[config.mk]
export PLATFORM = asap7
export DESIGN_NAME = sat_counter
export DESIGN_NICKNAME = d
export VERILOG_FILES = /design/src/rtl/sat_counter.sv
export SDC_FILE = /design/constraint.sdc
export NUM_CORES = 1
export LEC_CHECK = 0
export BUFFER_PORTS_ARGS = -buffer_cell BUFx4_ASAP7_75t_R
export CAP_MARGIN = 5
export CORE_MARGIN = 1
export CORE_UTILIZATION = 50
export CORNER = TC
export CTS_CLUSTER_DIAMETER = 10
export DETAILED_ROUTE_END_ITERATION = 8
export PLACE_DENSITY = 0.72
export SLEW_MARGIN = 0
export SYNTH_ARGS = -nofsm -noshare
export SYNTH_HDL_FRONTEND = slang
export SYNTH_SLANG_ARGS = --single-unit
[constraint.sdc]
# times in ps, capacitances in fF
create_clock -name clk -period 803 [get_ports clk]
set_clock_uncertainty 5 [all_clocks]
set_input_delay 80.3 -clock clk [delete_from_list [all_inputs] [get_ports clk]]
set_output_delay 80.3 -clock clk [all_outputs]
set_load 1 [all_outputs]
[src/rtl/sat_counter.sv]
// Up-counter that sticks at all-ones; synchronous clear has priority over increment.
module sat_counter #(
    parameter int W = 16
) (
    input  logic         clk,
    input  logic         rst,
    input  logic         inc,
    input  logic         clr,
    output logic [W-1:0] value
);

    logic [W-1:0] r_value;

    // Count events, hold at full scale, clear on request.
    always_ff @(posedge clk or negedge rst) begin
        if (!rst) begin
            r_value <= '0;
        end else if (clr) begin
            r_value <= '0;
        end else if (inc && (r_value != '1)) begin
            r_value <= r_value + 1'b1;
        end
    end

    assign value = r_value;

endmodule

==> results of run 1 <==
-- cell families (layout without fill, tap and decap cells) --
group,after synthesis,count (layout),synth area share (%)
AND/OR/NAND/NOR,40,40,28.95
buffers and inverters,20,41,7.958
flip-flops,16,16,47.98
AO/OA/AOI/OAI,14,14,12.11
XOR/XNOR,2,2,2.653
other,1,16,0.3460
-- stage by stage --
stage / setup slack (ps) / std cells / utilization (%) / total power [uW] / instance area, sq um
2_1_floorplan: 517.7 / 108 / - / 16.26 / 13.30
3_3_place_gp: 502.5 / 161 / 66.55 / 17.36 / 16.07
3_5_place_dp: 498.8 / 161 / 66.55 / 17.41 / 16.07
4_1_cts: 499.8 / 165 / 68.18 / 32.65 / 16.46
5_1_grt: 490.1 / 165 / 68.18 / 33.77 / 16.46
6_report: 497.0 / 165 / 68.18 / 32.45 / 16.46
-- worst max-delay path, delay by kind of cell, from the launching register on --
| kind | cells | cell delay (ps) |
|---|---|---|
| AO/OA/AOI/OAI | 1 | 15 |
| flip-flops | 1 | 90 |
| AND/OR/NAND/NOR | 4 | 176 |
-- cell usage in the layout, fill, tap and decap left out, types with 2 or more instances in the layout --
cell type,count
DFFASRHQNx1,16
TIEHIx1,16
AND3x1,8
OR2x2,2
OAI21x1,4
BUFx2,3
NOR2x1,3
INVx1,18
AND2x2,3
AO21x1,5
AOI21x1,2
NAND2x1,7
OR4x1,7
BUFx4,19
OR3x1,7
-- power groups by stage --
stage | clock network (uW) | logic, uW | registers, uW
after floorplan | 0 | 2.32 | 13.9
after global placement | 0 | 3.17 | 14.2
after detailed placement | 0 | 3.22 | 14.2
after CTS | 15.7 | 3.22 | 13.7
after global routing | 16.6 | 3.47 | 13.7
final | 15.5 | 3.22 | 13.7
-- path summary, 6_finish.rpt --
path / from / end / slack, ps / cells past startpoint
worst max-delay path: value[0]$_DFFE_PN0P_ / value[10]$_DFFE_PN0P_ / 497 / 5
worst min-delay path: rst / value[14]$_DFFE_PN0P_ / 30 / 1
worst max register to register: value[0]$_DFFE_PN0P_ / value[10]$_DFFE_PN0P_ / 497 / 5
worst min register to register: value[15]$_DFFE_PN0P_ / value[15]$_DFFE_PN0P_ / 55 / 1
max in group asynchronous: rst / value[7]$_DFFE_PN0P_ / 746 / 1
min in group clk: clr / value[15]$_DFFE_PN0P_ / 44 / 2
-- layer usage --
| layer | track usage, % | wire, microns |
|---|---|---|
| M7 | 0 | 0 |
| M6 | 0 | 0 |
| M5 | 2.584 | 10 |
| M4 | 1.769 | 19 |
| M3 | 13.10 | 120 |
| M2 | 12.11 | 81 |
-- area by class of cell --
cell class / count / area [sq um] / area share (%)
Sequential cell: 16 / 6.065 / 36.85
Multi-Input combinational cell: 56 / 5.526 / 33.57
Timing Repair Buffer: 19 / 1.939 / 11.78
Tap cell: 36 / 1.050 / 6.377
Inverter: 18 / 0.7873 / 4.783
Tie cell: 16 / 0.6998 / 4.252
Clock buffer: 4 / 0.3937 / 2.391
==> flow_metrics.tcl, run 1 <==
set metrics [dict create \
    portBuffers 19 \
    wl_per_cell_microns 1.400 \
    rsz0062_at_grt "false" \
    netlist_instances 93 \
    ir_worst_vdd_v 0.001181 \
    crit_path_end_kind "flip-flop" \
    drive_gt1_share_pct 26.36 \
    ys_types 23 \
    grt_pass1_vias 879 \
    numCtsBuffers 3 \
    hold_viol 0 \
    ant_nets 0 \
    p_leak_uw 0.01290 \
    cp.required_ps 823 \
    vias 945 \
    min_period_ps 306.0 \
    cts.sinks 16 \
    status "finished clean" \
    cts_setup_buffers 0 \
    grt_max_degree 17 \
    p_comb_share_pct 9.9 \
    setup.worst_path.start_class "flip-flop" \
    gr-total-overflow 0 \
    clk_latency_ps 44 \
    yosysTopAreaCell "DFFASRHQNx1" \
    crit_chain "OR4x1 -> OR3x2 -> OR3x1 -> OR2x2 -> AOI211x1" \
    drc_errors 0 \
    period_share_pct 38.10 \
    cts_resized 0 \
    fin_nets 134 \
    dpl.hpwl_microns 175 \
    relSlewSlack_pct 69.24 \
    synth_ff_type "DFFASRHQNx1" \
    critical_path_arrival_ps 326 \
    pwr-share-clk_pct 47.7 \
    wirelength_microns 231 \
    p_int_uw 22.41 \
    slew_viol_final 0 \
    cts_tree "done" \
    synth-seq-area-share_pct 47.98 \
    diodes 0 \
    viasPerCell 5.727 \
    power.density_nw_per_um2 1971 \
    slowest_delay_ps 90 \
    die_y_microns 7.028 \
    die_w_microns 7.028 \
    synth_area_sq_um 12.64 \
    synth.area.top_cells "DFFASRHQNx1, INVx1, OR4x1, AND3x1, NAND2x1" \
    synthArstFlopShare_pct 100.0 \
    holdBufCountCts 0 \
    fill_cells 143 \
    fin_tns_setup_ps 0 \
    clockRootBuffer "BUFx2" \
    clk_pin_slew_ps 28 \
    sw_frac_of_total_pct 30.90 \
    netlist_top_cells_count "INVx1, DFFASRHQNx1, AND3x1" \
    tightest_slew_ps 98.43 \
    largest_register_ffs 16 \
    clockBufferDepth 2 \
    netlist.area_leader.share_pct 47.98 \
    finalWeightedCongestion 0.5095 \
    setup_viol 0 \
    cts_max_level 1 \
    seqPwrFrac_pct 42.3 \
    yosys_warnings 1 \
    globalRouteTotalUtil_pct 6.068 \
    max_freq_mhz 3268 \
    yosys.cell_count.top_type "INVx1" \
    crit_type "reg -> reg" \
    cp_max_fo 7 \
    syn_to_final_growth_pct 30.22 \
    die_area_sq_um 49.39 \
    holdWs_ps 29.66 \
    rows 18 \
    hold_class "in -> async" \
    start_util_pct 52.36 \
    io-pin-count 20 \
    ys_ff_latch 16 \
    slowest_stage "DFFASRHQNx1" \
    syn_avg_cell_area_sq_um 0.1359 \
    drtIter0Drc 24 \
    max_cap_viol_count 0 \
    core_area_sq_um 24.14 \
    grt_pass1_wl_microns 389 \
    switchingPower_uw 10.03 \
    dr.pass1.iters 2 \
]
Note: power is estimated with default switching activity, not from simulation.
==> run 2: changes to the inputs <==
==> constraint.sdc (replaced) <==
# times in ps, capacitances in fF
create_clock -name clk -period 316 [get_ports clk]
set_clock_uncertainty 5 [all_clocks]
set_input_delay 31.6 -clock clk [delete_from_list [all_inputs] [get_ports clk]]
set_output_delay 31.6 -clock clk [all_outputs]
set_load 1 [all_outputs]
==> run 2 against run 1 <==
- critical path depth is the same
- die area is the same
- worst setup slack lost 470 ps
- maximum frequency grew 7.4%
- first-iteration DRC count grew 42%
- sequential cell count is the same
- sequential share of layout area shrank 0.86 points
- power grew 120%
- critical endpoint unchanged
==> flow_metrics.tcl, run 2 (synthesis gave the netlist of run 1 again) <==
set metrics [dict create \
    status "finished clean" \
    wl_m3_microns 120 \
    drive_gt1_share_pct 29.63 \
    wirelength_microns 228 \
    hold_class "in -> reg" \
    die_w_microns 7.028 \
    diodes 0 \
    holdBufCountCts 3 \
    grt_pass1_wl_microns 406 \
    ant_nets 0 \
    dr.pass1.iters 2 \
    cts_tree "done" \
    ir_worst_vdd_v 0.002233 \
    clk_pin_slew_ps 26 \
    fin_tns_setup_ps 0 \
    max_freq_mhz 3511 \
    clk_latency_ps 42 \
    largest_register_ffs 16 \
    portBuffers 19 \
    core_area_sq_um 24.14 \
    setup_viol 0 \
    tightest_slew_ps 100.5 \
    m4_length_microns 17 \
    power_uw 71.59 \
    rsz0062_at_grt "false" \
    period_share_pct 90.13 \
    dpl_cell_area_sq_um 16.42 \
    clockRootBuffer "BUFx2" \
    mostFrequentLayoutCells "BUFx4, INVx1, DFFASRHQNx1, TIEHIx1, AND3x1" \
    drtIter0Drc 34 \
    dpl.hpwl_microns 178 \
    crit_path_end_kind "flip-flop" \
    finalWeightedCongestion 0.5013 \
    slew_viol_final 0 \
    grt_pass1_vias 916 \
    cp.required_ps 335 \
    die_area_sq_um 49.39 \
    crit_type "reg -> reg" \
    start_util_pct 52.36 \
    setup.worst_path.start_class "flip-flop" \
    wl_per_cell_microns 1.333 \
    max_cap_viol_count 0 \
    cts.sinks 16 \
    fill_cells 139 \
    syn_to_final_growth_pct 33.33 \
    final_common_cell "BUFx4" \
    numCtsBuffers 3 \
    critical_path_arrival_ps 304 \
    io-pin-count 20 \
    p_leak_uw 0.01357 \
    clockBufferDepth 2 \
    m2_length_microns 82 \
    power.density_nw_per_um2 4248 \
    cts_resized 0 \
    die_y_microns 7.028 \
    relSlewSlack_pct 68.60 \
    cp_max_fo 6 \
    stdcell_area_sq_um 16.85 \
    fin_nets 141 \
    viasPerCell 5.398 \
    globalRouteTotalUtil_pct 6.437 \
    vias 923 \
    gr-total-overflow 0 \
    grt_max_degree 17 \
    hold_viol 0 \
    min_period_ps 284.8 \
    rows 18 \
    drc_errors 0 \
    cts_setup_buffers 0 \
    cts_max_level 1 \
]
## run 2: cell count changes in the layout (fill, tap and decap cells not counted)
cell	previous run	this run
BUFx2	3	6
BUFx8	1	0
BUFx3	0	4
## run 2: report_power, final
| group | internal (uW) | leakage [uW] | switching [uW] | total (uW) |
|---|---|---|---|---|
| Combinational | 4.00 | 0.0111 | 6.35 | 10.4 |
| Clock | 9.88 | 0.000205 | 17.2 | 27.1 |
| Sequential | 33.7 | 0.00227 | 0.425 | 34.2 |
## run 2: cell type report
cell class / count / area, sq um / area share (%)
sequential: 16 / 6.065 / 35.99
multi-input combinational: 56 / 5.526 / 32.79
timing repair buffer: 26 / 2.508 / 14.88
tap: 36 / 1.050 / 6.228
inverter: 18 / 0.7873 / 4.671
tie: 16 / 0.6998 / 4.152
clock buffer: 3 / 0.2187 / 1.298
## run 2: metal layers
| layer | global-route usage (%) | vias to the layer above | share of wire [%] |
|---|---|---|---|
| M5 | 2.498 | 0 | 3.1 |
| M7 | 0 | - | 0 |
| M1 | - | 373 | - |
| M4 | 2.190 | 14 | 7.5 |
| M3 | 13.29 | 55 | 53 |
| M2 | 13.51 | 481 | 36 |
| M6 | 0 | 0 | 0 |
## run 2: worst max-delay path, stage by stage, from the launching register on
cell         delay, ps
DFFASRHQNx1         75
OR4x1               56
OR3x2               47
OR3x1               39
OR2x2               29
AOI211x1            14
## run 2: final timing paths
check	slack [ps]	start	to	cells after the start
max	31	value[2]$_DFFE_PN0P_	value[10]$_DFFE_PN0P_	5
min	13	clr	value[15]$_DFFE_PN0P_	3
max reg2reg	31	value[2]$_DFFE_PN0P_	value[10]$_DFFE_PN0P_	5
min reg2reg	57	value[15]$_DFFE_PN0P_	value[15]$_DFFE_PN0P_	1
max in group asynchronous	262	rst	value[10]$_DFFE_PN0P_	3
min in group asynchronous	22	rst	value[12]$_DFFE_PN0P_	3
## run 2: metrics by stage
step / hold slack [ps] / instances / worst slack [ps] / util, %
floorplan: 5.437 / 108 / 30.71 / -
global placement: 34.56 / 165 / 33.46 / 68.00
detailed placement: 34.56 / 165 / 31.02 / 68.00
CTS: 11.40 / 171 / 31.90 / 69.81
global route: 10.29 / 171 / 22.98 / 69.81
finish: 12.70 / 171 / 31.20 / 69.81
==> run 3: changes to the inputs <==
==> constraint.sdc (replaced) <==
# times in ps, capacitances in fF
create_clock -name clk -period 320 [get_ports clk]
set_clock_uncertainty 5 [all_clocks]
set_input_delay 32 -clock clk [delete_from_list [all_inputs] [get_ports clk]]
set_output_delay 32 -clock clk [all_outputs]
set_load 1 [all_outputs]
==> run 3 against run 2 <==
- register-to-register slack about the same
- sequential power decreased by 2%
- first-iteration DRC count decreased by 79%
- combinational power about the same
- die area unchanged
- worst setup slack got worse by 0.17 ps
- global-route usage decreased by 0.097 points
- sequential share of layout area decreased by 0.19 points
- sequential cell count unchanged
- cell count unchanged
- critical endpoint unchanged
- largest cell class unchanged
- largest power group is now the clock network
==> flow_metrics.tcl, run 3 (synthesis gave the netlist of run 1 again) <==
set metrics [dict create \
    status "finished clean" \
    setup.worst_path.start_class "flip-flop" \
    die_y_microns 7.028 \
    tightest_slew_ps 98.80 \
    io-pin-count 20 \
    ff_latch_area_sq_um 6.065 \
    clockRootBuffer "BUFx2" \
    wirelength_microns 239 \
    syn_to_final_growth_pct 34.02 \
    drc_errors 0 \
    max_cap_viol_count 0 \
    critPathBufInv 0 \
    crit_path_end_kind "flip-flop" \
    ir_worst_vdd_v 0.002024 \
    numCtsBuffers 3 \
    m2_length_microns 81 \
    dpl.hpwl_microns 175.9 \
    crit_chain "OR4x1 -> OR3x2 -> OR3x1 -> OR2x2 -> AOI211x1" \
    cp.required_ps 341 \
    period_share_pct 90.30 \
    wl_m3_microns 128 \
    vias 982 \
    slowest_delay_ps 76 \
    slew_viol_final 0 \
    gr-total-overflow 0 \
    stdcell_area_sq_um 16.94 \
    dpl_cell_area_sq_um 16.33 \
    fin_tns_setup_ps 0 \
    viasPerCell 5.743 \
    hold_viol 0 \
    drive_gt1_share_pct 29.63 \
    dr.pass1.iters 2 \
    portBuffers 19 \
    mostFrequentLayoutCells "BUFx4, INVx1, DFFASRHQNx1, TIEHIx1, AND3x1" \
    hold_class "in -> reg" \
    cts.sinks 16 \
    critical_path_arrival_ps 310 \
    r2r_cells 5 \
    slowest_stage "DFFASRHQNx1" \
    wl_per_cell_microns 1.398 \
    grt_pass1_vias 955 \
    holdWs_ps 10.79 \
    r2r_start "value[2]$_DFFE_PN0P_" \
    grt_pass1_wl_microns 400 \
    globalRouteTotalUtil_pct 6.340 \
    finalWeightedCongestion 0.5057 \
    final_common_cell "BUFx4" \
    power.density_nw_per_um2 4903 \
    multi_input_area_sq_um 5.526 \
    drtIter0Drc 7 \
    die_w_microns 7.028 \
    placedCellCount 164 \
    m4_length_microns 19 \
    worstReg2RegEnd "value[10]$_DFFE_PN0P_" \
    grt_max_degree 17 \
    fin_nets 140 \
    critPathLaunch "value[2]$_DFFE_PN0P_" \
    setup_viol 0 \
    core_area_sq_um 24.14 \
    start_util_pct 52.36 \
    cts_tree "done" \
    rows 18 \
    stdcell_count 171 \
    r2r_slack_ps 31 \
    ant_nets 0 \
    highest_layer "M5" \
    largest_register_ffs 16 \
    min_period_ps 289.0 \
    crit_cells 5 \
    p_leak_uw 0.01360 \
    crit_end "value[10]$_DFFE_PN0P_" \
    rsz0062_at_grt "false" \
    clk_latency_ps 44 \
    cts_max_level 1 \
    diodes 0 \
    crit_type "reg -> reg" \
    critPathTopFamily "simple AND/OR/NAND/NOR gates" \
    max_freq_mhz 3461 \
    clk_pin_slew_ps 29 \
    clockBufferDepth 2 \
    fill_cells 132 \
    cp_max_fo 6 \
    die_area_sq_um 49.39 \
    relSlewSlack_pct 69.12 \
]
## run 3: cell types whose count changed in the layout (fill, tap and decap cells not counted)
cell / change
BUFx3: -1
BUFx8: +1
## run 3: layout make-up
cell class	instances	share of cell area [%]
Sequential cell	16	35.80
Multi-Input combinational cell	56	32.62
Timing Repair Buffer	25	14.29
Tap cell	36	6.196
Inverter	18	4.647
Tie cell	16	4.131
Clock buffer	4	2.324
## run 3: worst reg2reg max path, delay by kind of cell, from the launching register on
family	cells	stage delay [ps]
AO/OA/AOI/OAI	1	15
flip-flops	1	76
AND/OR/NAND/NOR	4	175
## run 3: worst min path at each step
stage / from / endpoint / slack (ps) / cells past startpoint
5_1_grt: clr / value[10]$_DFFE_PN0P_ / 10 / 3
6_report: clr / value[15]$_DFFE_PN0P_ / 11 / 3
2_1_floorplan: rst / value[0]$_DFFE_PN0P_ / 6 / 0
3_3_place_gp: rst / value[14]$_DFFE_PN0P_ / 35 / 1
4_1_cts: clr / value[15]$_DFFE_PN0P_ / 10 / 3
3_5_place_dp: rst / value[15]$_DFFE_PN0P_ / 35 / 1
## run 3: repair_timing
action,in CTS,in global routing
resized for setup,0,0
hold buffers,3,0
setup buffers,0,0
endpoints found under the hold margin,18,0
## run 3: per-layer routing
| metal | global-route usage [%] | vias up |
|---|---|---|
| M7 | 0 | - |
| M6 | 0 | 0 |
| M5 | 2.670 | 0 |
| M4 | 1.853 | 17 |
| M3 | 14.19 | 74 |
| M2 | 12.10 | 519 |
| M1 | - | 372 |
## run 3: report_power, final
part           leakage (uW)  internal [uW]  switching, uW  total, uW
registers           0.00227           33.3          0.385       33.6
logic                0.0109           3.95           6.25       10.2
clock network      0.000443           20.1           19.1       39.2
## run 3: stage by stage
stage	total power, uW	util (%)	worst slack [ps]
global route	86.21	70.17	25.15
finish	83.06	70.17	31.03
CTS	83.34	70.17	32.11
detailed placement	44.43	67.63	31.40
floorplan	40.78	-	34.71
global placement	44.35	67.63	37.61
